==> src/rtl/serial_sub_ctrl.sv <==
// Bit-serial WIDTH-bit subtractor: one full-subtractor cell stepped LSB-first, borrow kept in a flop.
// diff/bout/zero are held from one completion to the next; start is honoured only in IDLE or DONE.
module serial_sub_ctrl #(
  parameter int WIDTH = 8
) (
  input  logic             clk,
  input  logic             rst_n,
  input  logic             start,
  input  logic [WIDTH-1:0] a,
  input  logic [WIDTH-1:0] b,
  input  logic             bin,
  output logic             busy,
  output logic             done,
  output logic [WIDTH-1:0] diff,
  output logic             bout,
  output logic             zero
);

  localparam int            CW       = $clog2(WIDTH);
  localparam logic [CW-1:0] LAST_BIT = CW'(WIDTH - 1);

  typedef enum logic [1:0] {
    S_IDLE = 2'd0,
    S_RUN  = 2'd1,
    S_DONE = 2'd2
  } state_e;

  state_e           state_q, state_d;
  logic [WIDTH-1:0] sa_q, sa_d;
  logic [WIDTH-1:0] sb_q, sb_d;
  logic [WIDTH-1:0] sd_q, sd_d;
  logic             br_q, br_d;
  logic [CW-1:0]    cnt_q, cnt_d;
  logic [WIDTH-1:0] diff_q, diff_d;
  logic             bout_q, bout_d;
  logic             zero_q, zero_d;
  logic             busy_q, busy_d;
  logic             done_q, done_d;

  logic             x_s, y_s, d_s, nb_s;
  logic [WIDTH-1:0] sd_next_s;

  // Full-subtractor cell on the current LSBs plus the shifted-in result bit.
  always_comb begin
    x_s       = sa_q[0];
    y_s       = sb_q[0];
    d_s       = x_s ^ y_s ^ br_q;
    nb_s      = (~x_s & y_s) | (~(x_s ^ y_s) & br_q);
    sd_next_s = {d_s, sd_q[WIDTH-1:1]};
  end

  // Next-state, datapath and output decode; every register holds unless its state says otherwise.
  always_comb begin
    state_d = state_q;
    sa_d    = sa_q;
    sb_d    = sb_q;
    sd_d    = sd_q;
    br_d    = br_q;
    cnt_d   = cnt_q;
    diff_d  = diff_q;
    bout_d  = bout_q;
    zero_d  = zero_q;
    case (state_q)
      S_IDLE: begin
        if (start) begin
          sa_d    = a;
          sb_d    = b;
          br_d    = bin;
          cnt_d   = {CW{1'b0}};
          state_d = S_RUN;
        end else begin
          state_d = S_IDLE;
        end
      end
      S_RUN: begin
        sd_d  = sd_next_s;
        sa_d  = {1'b0, sa_q[WIDTH-1:1]};
        sb_d  = {1'b0, sb_q[WIDTH-1:1]};
        br_d  = nb_s;
        cnt_d = cnt_q + {{(CW-1){1'b0}}, 1'b1};
        if (cnt_q == LAST_BIT) begin
          diff_d  = sd_next_s;
          bout_d  = nb_s;
          zero_d  = (sd_next_s == {WIDTH{1'b0}});
          state_d = S_DONE;
        end else begin
          state_d = S_RUN;
        end
      end
      S_DONE: begin
        if (start) begin
          sa_d    = a;
          sb_d    = b;
          br_d    = bin;
          cnt_d   = {CW{1'b0}};
          state_d = S_RUN;
        end else begin
          state_d = S_IDLE;
        end
      end
      default: begin
        state_d = S_IDLE;
      end
    endcase
    // busy/done are flopped from the next state so the ports stay register-driven.
    busy_d = (state_d == S_RUN);
    done_d = (state_d == S_DONE);
  end

  // State, datapath and result registers; reset discards any in-flight operation.
  always_ff @(posedge clk or negedge rst_n) begin
    if (!rst_n) begin
      state_q <= S_IDLE;
      sa_q    <= {WIDTH{1'b0}};
      sb_q    <= {WIDTH{1'b0}};
      sd_q    <= {WIDTH{1'b0}};
      br_q    <= 1'b0;
      cnt_q   <= {CW{1'b0}};
      diff_q  <= {WIDTH{1'b0}};
      bout_q  <= 1'b0;
      zero_q  <= 1'b0;
      busy_q  <= 1'b0;
      done_q  <= 1'b0;
    end else begin
      state_q <= state_d;
      sa_q    <= sa_d;
      sb_q    <= sb_d;
      sd_q    <= sd_d;
      br_q    <= br_d;
      cnt_q   <= cnt_d;
      diff_q  <= diff_d;
      bout_q  <= bout_d;
      zero_q  <= zero_d;
      busy_q  <= busy_d;
      done_q  <= done_d;
    end
  end

  assign busy = busy_q;
  assign done = done_q;
  assign diff = diff_q;
  assign bout = bout_q;
  assign zero = zero_q;

endmodule

==> config.mk <==
export PLATFORM = asap7
export DESIGN_NAME = serial_sub_ctrl
export DESIGN_NICKNAME = d
export VERILOG_FILES = /design/src/rtl/serial_sub_ctrl.sv
export SDC_FILE = /design/constraint.sdc
export NUM_CORES = 1
export LEC_CHECK = 0
export ABC_CLOCK_PERIOD_IN_PS = 201
export BUFFER_PORTS_ARGS = -buffer_cell BUFx2_ASAP7_75t_R
export CELL_PAD_IN_SITES_DETAIL_PLACEMENT = 0
export CELL_PAD_IN_SITES_GLOBAL_PLACEMENT = 1
export CORE_UTILIZATION = 46
export CORNER = BC
export CTS_CLUSTER_DIAMETER = 40
export DETAILED_ROUTE_END_ITERATION = 7
export PLACE_DENSITY_LB_ADDON = 0.1
export SETUP_SLACK_MARGIN = 2.0
export SLEW_MARGIN = 20
export SYNTH_ARGS = -nofsm -noshare
export SYNTH_HDL_FRONTEND = slang
export SYNTH_SLANG_ARGS = --single-unit
export TNS_END_PERCENT = 1
==> constraint.sdc <==
# times in ps, capacitances in fF
create_clock -name clk -period 201 [get_ports clk]
set_input_delay 30.15 -clock clk [delete_from_list [all_inputs] [get_ports clk]]
set_output_delay 30.15 -clock clk [all_outputs]
set_load 1 [all_outputs]
==> flow_metrics.py, run 1 <==
metrics = {
    "pwr": {
        "p_leak_nw": 13.32,
        "ir_drop_uv": 8197,
        "total_power_w": 0.001384,
        "powerDensity_nw_per_um2": 42000,
    },
    "drt": {
        "final_antenna_net_count": 0,
        "wl_per_cell_um": 1.584,
        "dr.first_iter.drc_count": 59,
        "routed-via-count": 1836,
        "route.detailed.drc": 0,
        "avgViaCountPerCell": 6.203,
        "drtPass1Iterations": 4,
        "drt_wl_total_um": 469,
    },
    "global_routing": {
        "grt_pass1_vias": 1765,
        "grt_usage_pct": 6.510,
        "grt_max_degree": 40,
        "grt-ovfl-total": 0,
        "grt_pass1_wl_um": 814,
    },
    "critical_path": {
        "cp_slowest_cell": "DFFASRHQNx1",
        "path_max_fanout": 16,
        "critPathArrivalTime_ps": 149,
        "critPathMaxStageDelay_ps": 48,
        "worstPathRequired_ps": 171,
        "cp_cell_sequence": "INVx2 -> BUFx3 -> BUFx2",
        "endpoint_kind": "primary output",
        "crit_type": "reg2out",
        "start_kind": "flip-flop",
    },
    "final_layout": {
        "diodes": 0,
        "nets": 260,
        "fin_cells": 296,
        "drive_gt1_share_pct": 25.83,
        "area_growth_pct": 20.73,
    },
    "clocking": {
        "clock_path_buffers": 2,
        "cts.sinks": 39,
        "cts.clk_slew.worst_paths_ps": 24,
        "h-tree-depth": 2,
        "cts_made_buffers": 5,
        "root_buffer": "BUFx2",
        "cts_tree": "built",
        "clock_latency_ps": 38,
        "cts-hold-fix-buffers": 0,
    },
    "synthesis": {
        "seq_area_frac_synth_pct": 54.17,
        "netlist_area_um2": 27.29,
        "yosysWarnings": 1,
        "synth_cells": 170,
        "ys_types": 26,
        "syn_area_per_cell_um2": 0.1606,
        "ys_ff_latch": 39,
    },
    "floorplan": {
        "die_area_um2": 94.13,
        "ios": 32,
        "coreArea_um2": 57.97,
        "rows": 28,
        "chipWidth_um": 9.702,
        "initial_utilization_pct": 47.08,
        "die_h_um": 9.702,
    },
    "sta": {
        "finalClockSkew_ps": 2.907,
        "period_needed_ps": 179.6,
        "grt_setup_unrepaired": "false",
        "maxSlewViolCount": 0,
        "holdWs_ps": 5.605,
        "hold_viol_final": 0,
        "setup_viol": 0,
        "max_slew.worst_pin.slew_ps": 123.1,
        "slew_headroom_pct": 61.54,
        "fmax_ghz": 5.568,
        "final.setup.tns_ps": 0,
        "fin_crit_sh_pct": 89.35,
    },
    "placed_design": {
        "place_hpwl_um": 333.2,
        "gp_congestion": 0.5549,
        "port_buffers": 31,
        "placed_cells": 287,
    },
    "run": {
        "maxCapViolCount": 0,
    },
    "status": {
        "run_status": "complete, no violations",
    },
    "worst_hold_path": {
        "min_path_type": "in2reg",
    },
}
## worst max-delay path, delay by kind of cell (launching register included)
kind	cells	cell delay, ps
buffers and inverters	3	61
DFF	1	48
## final cells by class
class,instances,area [um2]
repair buffers,36,2.697
inverters,34,1.516
well taps,56,1.633
tie cells,39,1.706
multi-input cells,84,9.827
flip-flops and latches,39,14.78
fillers,333,25.02
clock buffers,8,0.7873
## kinds of logic after synthesis
group                    share of synthesized area [%]
buffers and inverters                            9.669
adder cells (fa/ha/maj)                         0.7479
AND/OR/NAND/NOR                                  14.10
flip-flops                                       54.17
AO/OA/AOI/OAI                                    21.15
other                                           0.1603
## per-stage QoR
stage / cell area (um2) / setup WS, ps / utilization [%]
2_1_floorplan: 28.96 / 43.23 / -
4_1_cts: 32.95 / 21.34 / 56.84
5_1_grt: 32.95 / 15.53 / 56.84
3_5_place_dp: 32.08 / 30.76 / 55.33
6_report: 32.95 / 21.41 / 56.84
3_3_place_gp: 32.08 / 33.26 / 55.33
## power breakdown
part	leakage [nW]	internal, W	switching [W]
Combinational	8.17	0.000289	0.000330
Sequential	4.58	0.000489	0.000101
Clock	0.565	0.0000845	0.0000912
## Yosys cell counts
library cell,instances,area (um2)
OAI21x1,2,0.2333
BUFx6f,3,0.4374
BUFx2,7,0.5103
OR4x1,1,0.1021
BUFx3,2,0.1750
AND3x1,23,2.012
DFFASRHQNx1,39,14.78
AND5x1,1,0.1166
OR5x1,1,0.1166
AO221x1,7,1.021
INVx1,32,1.400
AO31x2,2,0.4666
NAND2x2,1,0.1458
AND2x2,1,0.08748
OA21x2,3,0.3062
AO32x1,2,0.2333
AOI21x1,15,1.750
TIEHIx1,1,0.04374
AND4x1,10,1.021
NOR3x1,1,0.1604
AO21x1,3,0.2624
AO221x2,8,1.283
FAx1,1,0.2041
NAND2x1,1,0.08748
OA31x2,1,0.2187
INVx2,2,0.1166
## worst paths after layout
check / depth (start not counted) / from / endpoint / slack, ps
max in group asynchronous: 1 / rst_n / sd_q[2]$_DFFE_PN0P_ / 165
worst min-delay path: 3 / start / busy$_DFF_PN0_ / 6
worst max register to register: 5 / sb_q[0]$_DFFE_PN0P_ / zero$_DFFE_PN0P_ / 30
min in group asynchronous: 1 / rst_n / sa_q[4]$_DFFE_PN0P_ / 12
worst min register to register: 1 / diff[3]$_DFFE_PN0P_ / diff[3]$_DFFE_PN0P_ / 40
worst max-delay path: 3 / busy$_DFF_PN0_ / busy / 21
## timing repair
| item | in CTS | in global routing |
|---|---|---|
| gates resized for setup | 0 | 0 |
| setup endpoints to repair | 1 | 0 |
| setup buffers | 1 | 0 |
## placed cells by master (no fill, tap or decap)
cell type / n
OR4x1: 1
AO221x2: 8
OR5x1: 1
BUFx2: 37
AO31x2: 2
FAx1: 1
INVx2: 2
OAI21x1: 2
AND4x1: 10
OA21x2: 3
TIEHIx1: 39
NAND2x1: 1
AND2x2: 1
OA31x2: 1
BUFx8: 2
AO21x1: 3
AND3x1: 23
AO32x1: 2
INVx1: 32
BUFx3: 5
AO221x1: 7
DFFASRHQNx1: 39
NOR3x1: 1
AOI21x1: 15
AND5x1: 1
NAND2x2: 1
## metal layers
layer  track usage, %  wire length (um)
M2              15.78               195
M3              11.78               216
M4              1.729                38
M5              2.814                19
M6                  0                 0
M7                  0                 0
## state kept, by name, summed over array words and instances, names as in the netlist, 3 cells and up
name	cells
diff	8
sb_q	8
cnt_q	3
sa_q	8
sd_q	7
No activity file was read; power rests on OpenSTA's default activity.
==> run 2: changes to the inputs <==
PLACE_DENSITY = 0.82   (was not set)
PLACE_DENSITY_LB_ADDON = not set   (was 0.1)
==> run 2 against run 1 <==
Clock power about the same. Critical path depth unchanged. Via count is 0.76% lower. Core utilization is 0.25 points higher. Highest routed layer unchanged.
==> flow_metrics.py, run 2 (synthesis results as in run 1) <==
metrics = {
    "status": {
        "run_status": "complete, no violations",
    },
    "final_layout": {
        "n_fill_cell": 328,
        "nets": 261,
        "area_growth_pct": 21.26,
        "multiInputGateArea_um2": 9.827,
        "diodes": 0,
        "drive_gt1_share_pct": 26.14,
        "final_cell_mix": "39 x DFFASRHQNx1, 39 x TIEHIx1, 37 x BUFx2",
        "fin_util_pct": 57.09,
        "regArea_um2": 14.78,
    },
    "clocking": {
        "cts_resized": 0,
        "h-tree-depth": 2,
        "cts_tree": "built",
        "cts_setup_buffers": 1,
        "clock_latency_ps": 38,
        "clock_path_buffers": 2,
        "cts-hold-fix-buffers": 0,
        "cts.clk_slew.worst_paths_ps": 25,
        "cts_made_buffers": 5,
        "cts.sinks": 39,
        "root_buffer": "BUFx2",
    },
    "global_routing": {
        "grt_pass1_vias": 1728,
        "grt-ovfl-total": 0,
        "grt_max_degree": 40,
        "grt_pass1_wl_um": 782,
        "grt_usage_pct": 6.320,
    },
    "sta": {
        "fmax_ghz": 5.618,
        "period_needed_ps": 178.0,
        "fin_crit_sh_pct": 88.55,
        "setup_viol": 0,
        "finalClockSkew_ps": 3.145,
        "maxSlewViolCount": 0,
        "max_slew.worst_pin.slew_ps": 126.7,
        "slew_headroom_pct": 60.40,
        "layout_setup_ws_ps": 23.01,
        "hold_viol_final": 0,
        "final.setup.tns_ps": 0,
        "grt_setup_unrepaired": "false",
    },
    "critical_path": {
        "cp_slowest_cell": "DFFASRHQNx1",
        "start_kind": "flip-flop",
        "endpoint_kind": "primary output",
        "worstPathRequired_ps": 171,
        "cpLargestDelayFamily": "buffers and inverters",
        "critPathArrivalTime_ps": 148,
        "critPathMaxStageDelay_ps": 49,
        "crit_type": "reg2out",
        "cp_cell_sequence": "INVx2 -> BUFx3 -> BUFx2",
        "crit_buf_inv": 3,
        "path_max_fanout": 19,
    },
    "drt": {
        "wl_per_cell_um": 1.566,
        "routed-via-count": 1822,
        "route.detailed.drc": 0,
        "drtPass1Iterations": 4,
        "final_antenna_net_count": 0,
        "dr.first_iter.drc_count": 104,
        "drt_wl_total_um": 465,
        "avgViaCountPerCell": 6.135,
    },
    "floorplan": {
        "die_area_um2": 94.13,
        "coreArea_um2": 57.97,
        "chipWidth_um": 9.702,
        "ios": 32,
        "rows": 28,
        "initial_utilization_pct": 47.08,
        "die_h_um": 9.702,
    },
    "pwr": {
        "total_power_w": 0.001393,
        "powerDensity_nw_per_um2": 42100,
        "p_leak_nw": 13.53,
        "ir_drop_uv": 8483,
    },
    "worst_hold_path": {
        "min_path_type": "in2reg",
    },
    "run": {
        "maxCapViolCount": 0,
    },
    "placed_design": {
        "pre_cts_ws_ps": 31.58,
        "gp_congestion": 0.5026,
        "port_buffers": 31,
        "place_hpwl_um": 312.7,
    },
}
==> run 2: cell types whose count changed in the layout (fill, tap and decap cells not counted), sizes merged <==
cell  change
BUF       +1
==> run 2: cell type report <==
class                           count  area share, %
Inverter                           34          4.581
Sequential cell                    39          44.67
Clock buffer                        8          2.379
Multi-Input combinational cell     84          29.69
Tie cell                           39          5.154
Tap cell                           56          4.934
Timing Repair Buffer               37          8.590
==> run 2: per-stage QoR <==
step | std cells | cell area [um2] | hold WS, ps
2_1_floorplan | 208 | 28.96 | 13.25
3_3_place_gp | 288 | 32.22 | 39.01
3_5_place_dp | 288 | 32.22 | 39.43
4_1_cts | 297 | 33.10 | 4.058
5_1_grt | 297 | 33.10 | 2.236
6_report | 297 | 33.10 | 4.851
==> run 2: power by group <==
group / switching (W) / internal (W)
Sequential: 0.0000978 / 0.000489
Clock: 0.0000925 / 0.0000845
Combinational: 0.000335 / 0.000295
Total: 0.000525 / 0.000868
==> run 2: worst paths after layout <==
kind / cells past startpoint / from / to / slack (ps)
max in group asynchronous: 1 / rst_n / sd_q[4]$_DFFE_PN0P_ / 163
worst max register to register: 5 / sb_q[0]$_DFFE_PN0P_ / zero$_DFFE_PN0P_ / 28
worst min-delay path: 2 / b[7] / sb_q[7]$_DFFE_PN0P_ / 5
worst min register to register: 1 / diff[6]$_DFFE_PN0P_ / diff[6]$_DFFE_PN0P_ / 40
min in group asynchronous: 1 / rst_n / sb_q[3]$_DFFE_PN0P_ / 11
worst max-delay path: 3 / busy$_DFF_PN0_ / busy / 23
==> run 2: per-layer routing <==
metal / GRT usage, % / wire, um
M2: 14.65 / 176
M4: 2.404 / 37
M3: 11.17 / 224
M5: 3.122 / 27
M7: 0 / 0
M6: 0 / 0
==> run 3: changes to the inputs <==
ABC_CLOCK_PERIOD_IN_PS = 223   (was 201)
CORE_UTILIZATION = 50   (was 46)
PLACE_DENSITY = 0.88   (was 0.82)
clock period = 223 ps   (was 201 ps; I/O delays follow)
==> run 3 against run 2 <==
Sequential share of layout area decreased by 0.098 points. Sequential power decreased by 9.9%. First-iteration DRC count decreased by 39%. Flip-flop and latch count unchanged. Setup slack improved by 14 ps. Non-clock buffer count decreased by 1. Clock skew increased by 0.39 ps.
==> flow_metrics.py, run 3 (synthesis results as in run 1) <==
metrics = {
    "critical_path": {
        "reg2reg_depth": 3,
        "endpoint_kind": "primary output",
        "r2r_end": "zero$_DFFE_PN0P_",
        "reg2reg_from": "busy$_DFF_PN0_",
        "r2r_setup_slack_ps": 47,
        "cpLargestDelayFamily": "buffers and inverters",
        "cp_cell_sequence": "INVx2 -> BUFx3 -> BUFx2",
        "critPathMaxStageDelay_ps": 52,
        "cp_slowest_cell": "DFFASRHQNx1",
        "start_kind": "flip-flop",
        "crit_buf_inv": 3,
        "crit_start": "busy$_DFF_PN0_",
        "critPathArrivalTime_ps": 153,
        "path_max_fanout": 19,
        "crit_type": "reg2out",
        "worstPathRequired_ps": 190,
    },
    "placed_design": {
        "gp_congestion": 0.5109,
        "placed_cells": 284,
        "port_buffers": 31,
        "place_area_um2": 31.93,
        "place_hpwl_um": 306.4,
    },
    "global_routing": {
        "grt_usage_pct": 6.612,
        "grt_max_degree": 40,
        "grt.busiest_layer": "M2",
        "grt-ovfl-total": 0,
        "grt_pass1_wl_um": 748,
        "grtUsagem3_pct": 12.73,
        "use_m2_pct": 14.20,
        "grt_use_m4_pct": 2.701,
        "grt_pass1_vias": 1731,
    },
    "clocking": {
        "h-tree-depth": 2,
        "cts-hold-fix-buffers": 0,
        "clock_path_buffers": 2,
        "cts_tree": "built",
        "cts.clk_slew.worst_paths_ps": 26,
        "cts_resized": 0,
        "cts.sinks": 39,
        "cts_setup_buffers": 0,
        "cts_made_buffers": 5,
        "clock_latency_ps": 39,
        "root_buffer": "BUFx2",
    },
    "drt": {
        "dr.first_iter.drc_count": 63,
        "route.detailed.drc": 0,
        "drt_wl_total_um": 442,
        "final_antenna_net_count": 0,
        "avgViaCountPerCell": 6.143,
        "drtPass1Iterations": 2,
        "routed-via-count": 1806,
        "wl_per_cell_um": 1.503,
    },
    "pwr": {
        "sw_frac_of_total_pct": 36.43,
        "p_int_w": 0.0008251,
        "ir_drop_uv": 7381,
        "p_leak_nw": 13.66,
        "switchingPower_w": 0.0004728,
        "pwr-share-clk_pct": 16.0,
        "comb_power_share_pct": 43.3,
        "total_power_w": 0.001298,
        "seqPwrFrac_pct": 40.7,
        "powerDensity_nw_per_um2": 39130,
    },
    "sta": {
        "fmax_ghz": 5.372,
        "grt_setup_unrepaired": "false",
        "holdWs_ps": 7.258,
        "period_needed_ps": 186.2,
        "slew_headroom_pct": 60.07,
        "maxSlewViolCount": 0,
        "fin_crit_sh_pct": 83.48,
        "final.setup.tns_ps": 0,
        "hold_viol_final": 0,
        "finalClockSkew_ps": 3.539,
        "setup_viol": 0,
        "max_slew.worst_pin.slew_ps": 127.8,
    },
    "worst_hold_path": {
        "holdPathEnd": "sb_q[7]$_DFFE_PN0P_",
        "min_path_type": "in2reg",
        "hold_depth": 2,
        "min_from": "b[7]",
    },
    "floorplan": {
        "initial_utilization_pct": 50.98,
        "chipWidth_um": 9.388,
        "coreArea_um2": 53.54,
        "die_area_um2": 88.13,
        "ios": 32,
        "die_h_um": 9.388,
        "rows": 27,
    },
    "status": {
        "run_status": "complete, no violations",
    },
    "run": {
        "maxCapViolCount": 0,
    },
    "final_layout": {
        "regArea_um2": 14.78,
        "fin_cells": 294,
        "area_growth_pct": 21.53,
        "final_area_um2": 33.17,
        "diodes": 0,
        "multiInputGateArea_um2": 9.827,
        "final_cell_mix": "39 x DFFASRHQNx1, 39 x TIEHIx1, 36 x BUFx2",
        "n_fill_cell": 301,
        "nets": 260,
        "drive_gt1_share_pct": 25.83,
    },
}
==> run 3: final cells by class <==
type                            count  area share, %
Tie cell                           39          5.143
Multi-Input combinational cell     84          29.63
Timing Repair Buffer               36          8.132
Clock buffer                        8          3.209
Tap cell                           54          4.747
Inverter                           34          4.571
Sequential cell                    39          44.57
==> run 3: how the worst max path moves through the flow <==
stage	endpoint	slack (ps)	depth (start not counted)
after global routing	busy	31	3
final	busy	37	3
after global placement	busy$_DFF_PN0_	39	4
after CTS	busy	4	3
after floorplan	zero$_DFFE_PN0P_	65	5
after detailed placement	busy$_DFF_PN0_	37	4
==> run 3: stage by stage <==
step	util (%)	setup slack [ps]
6_report	61.96	36.84
5_1_grt	61.96	31.08
4_1_cts	61.63	3.681
3_5_place_dp	59.64	37.36
3_3_place_gp	59.64	39.45
2_1_floorplan	-	65.23
==> run 3: layer usage <==
metal / vias to the layer above / part of all wire, % / routed length, um
M1: 691 / - / -
M2: 990 / 36 / 157
M3: 102 / 49 / 218
M4: 23 / 9.5 / 42
M5: 0 / 5.2 / 23
M6: 0 / 0 / 0
M7: - / 0 / 0
==> run 3: worst reg2reg max path, delay by kind of cell, from the launching register on <==
family                 cells  stage delay [ps]
and+or+nand+nor            1               68
AOI/OAI and AO/OA          1               30
buffers and inverters      1               24
DFF                        1               52
==> run 3: power by group through the flow <==
stage	sequential, W	combinational, W	clock, W
after floorplan	0.000531	0.000484	0
after global placement	0.000547	0.000537	0
after detailed placement	0.000548	0.000544	0
after CTS	0.000539	0.000545	0.000210
after global routing	0.000535	0.000591	0.000216
final	0.000528	0.000562	0.000208
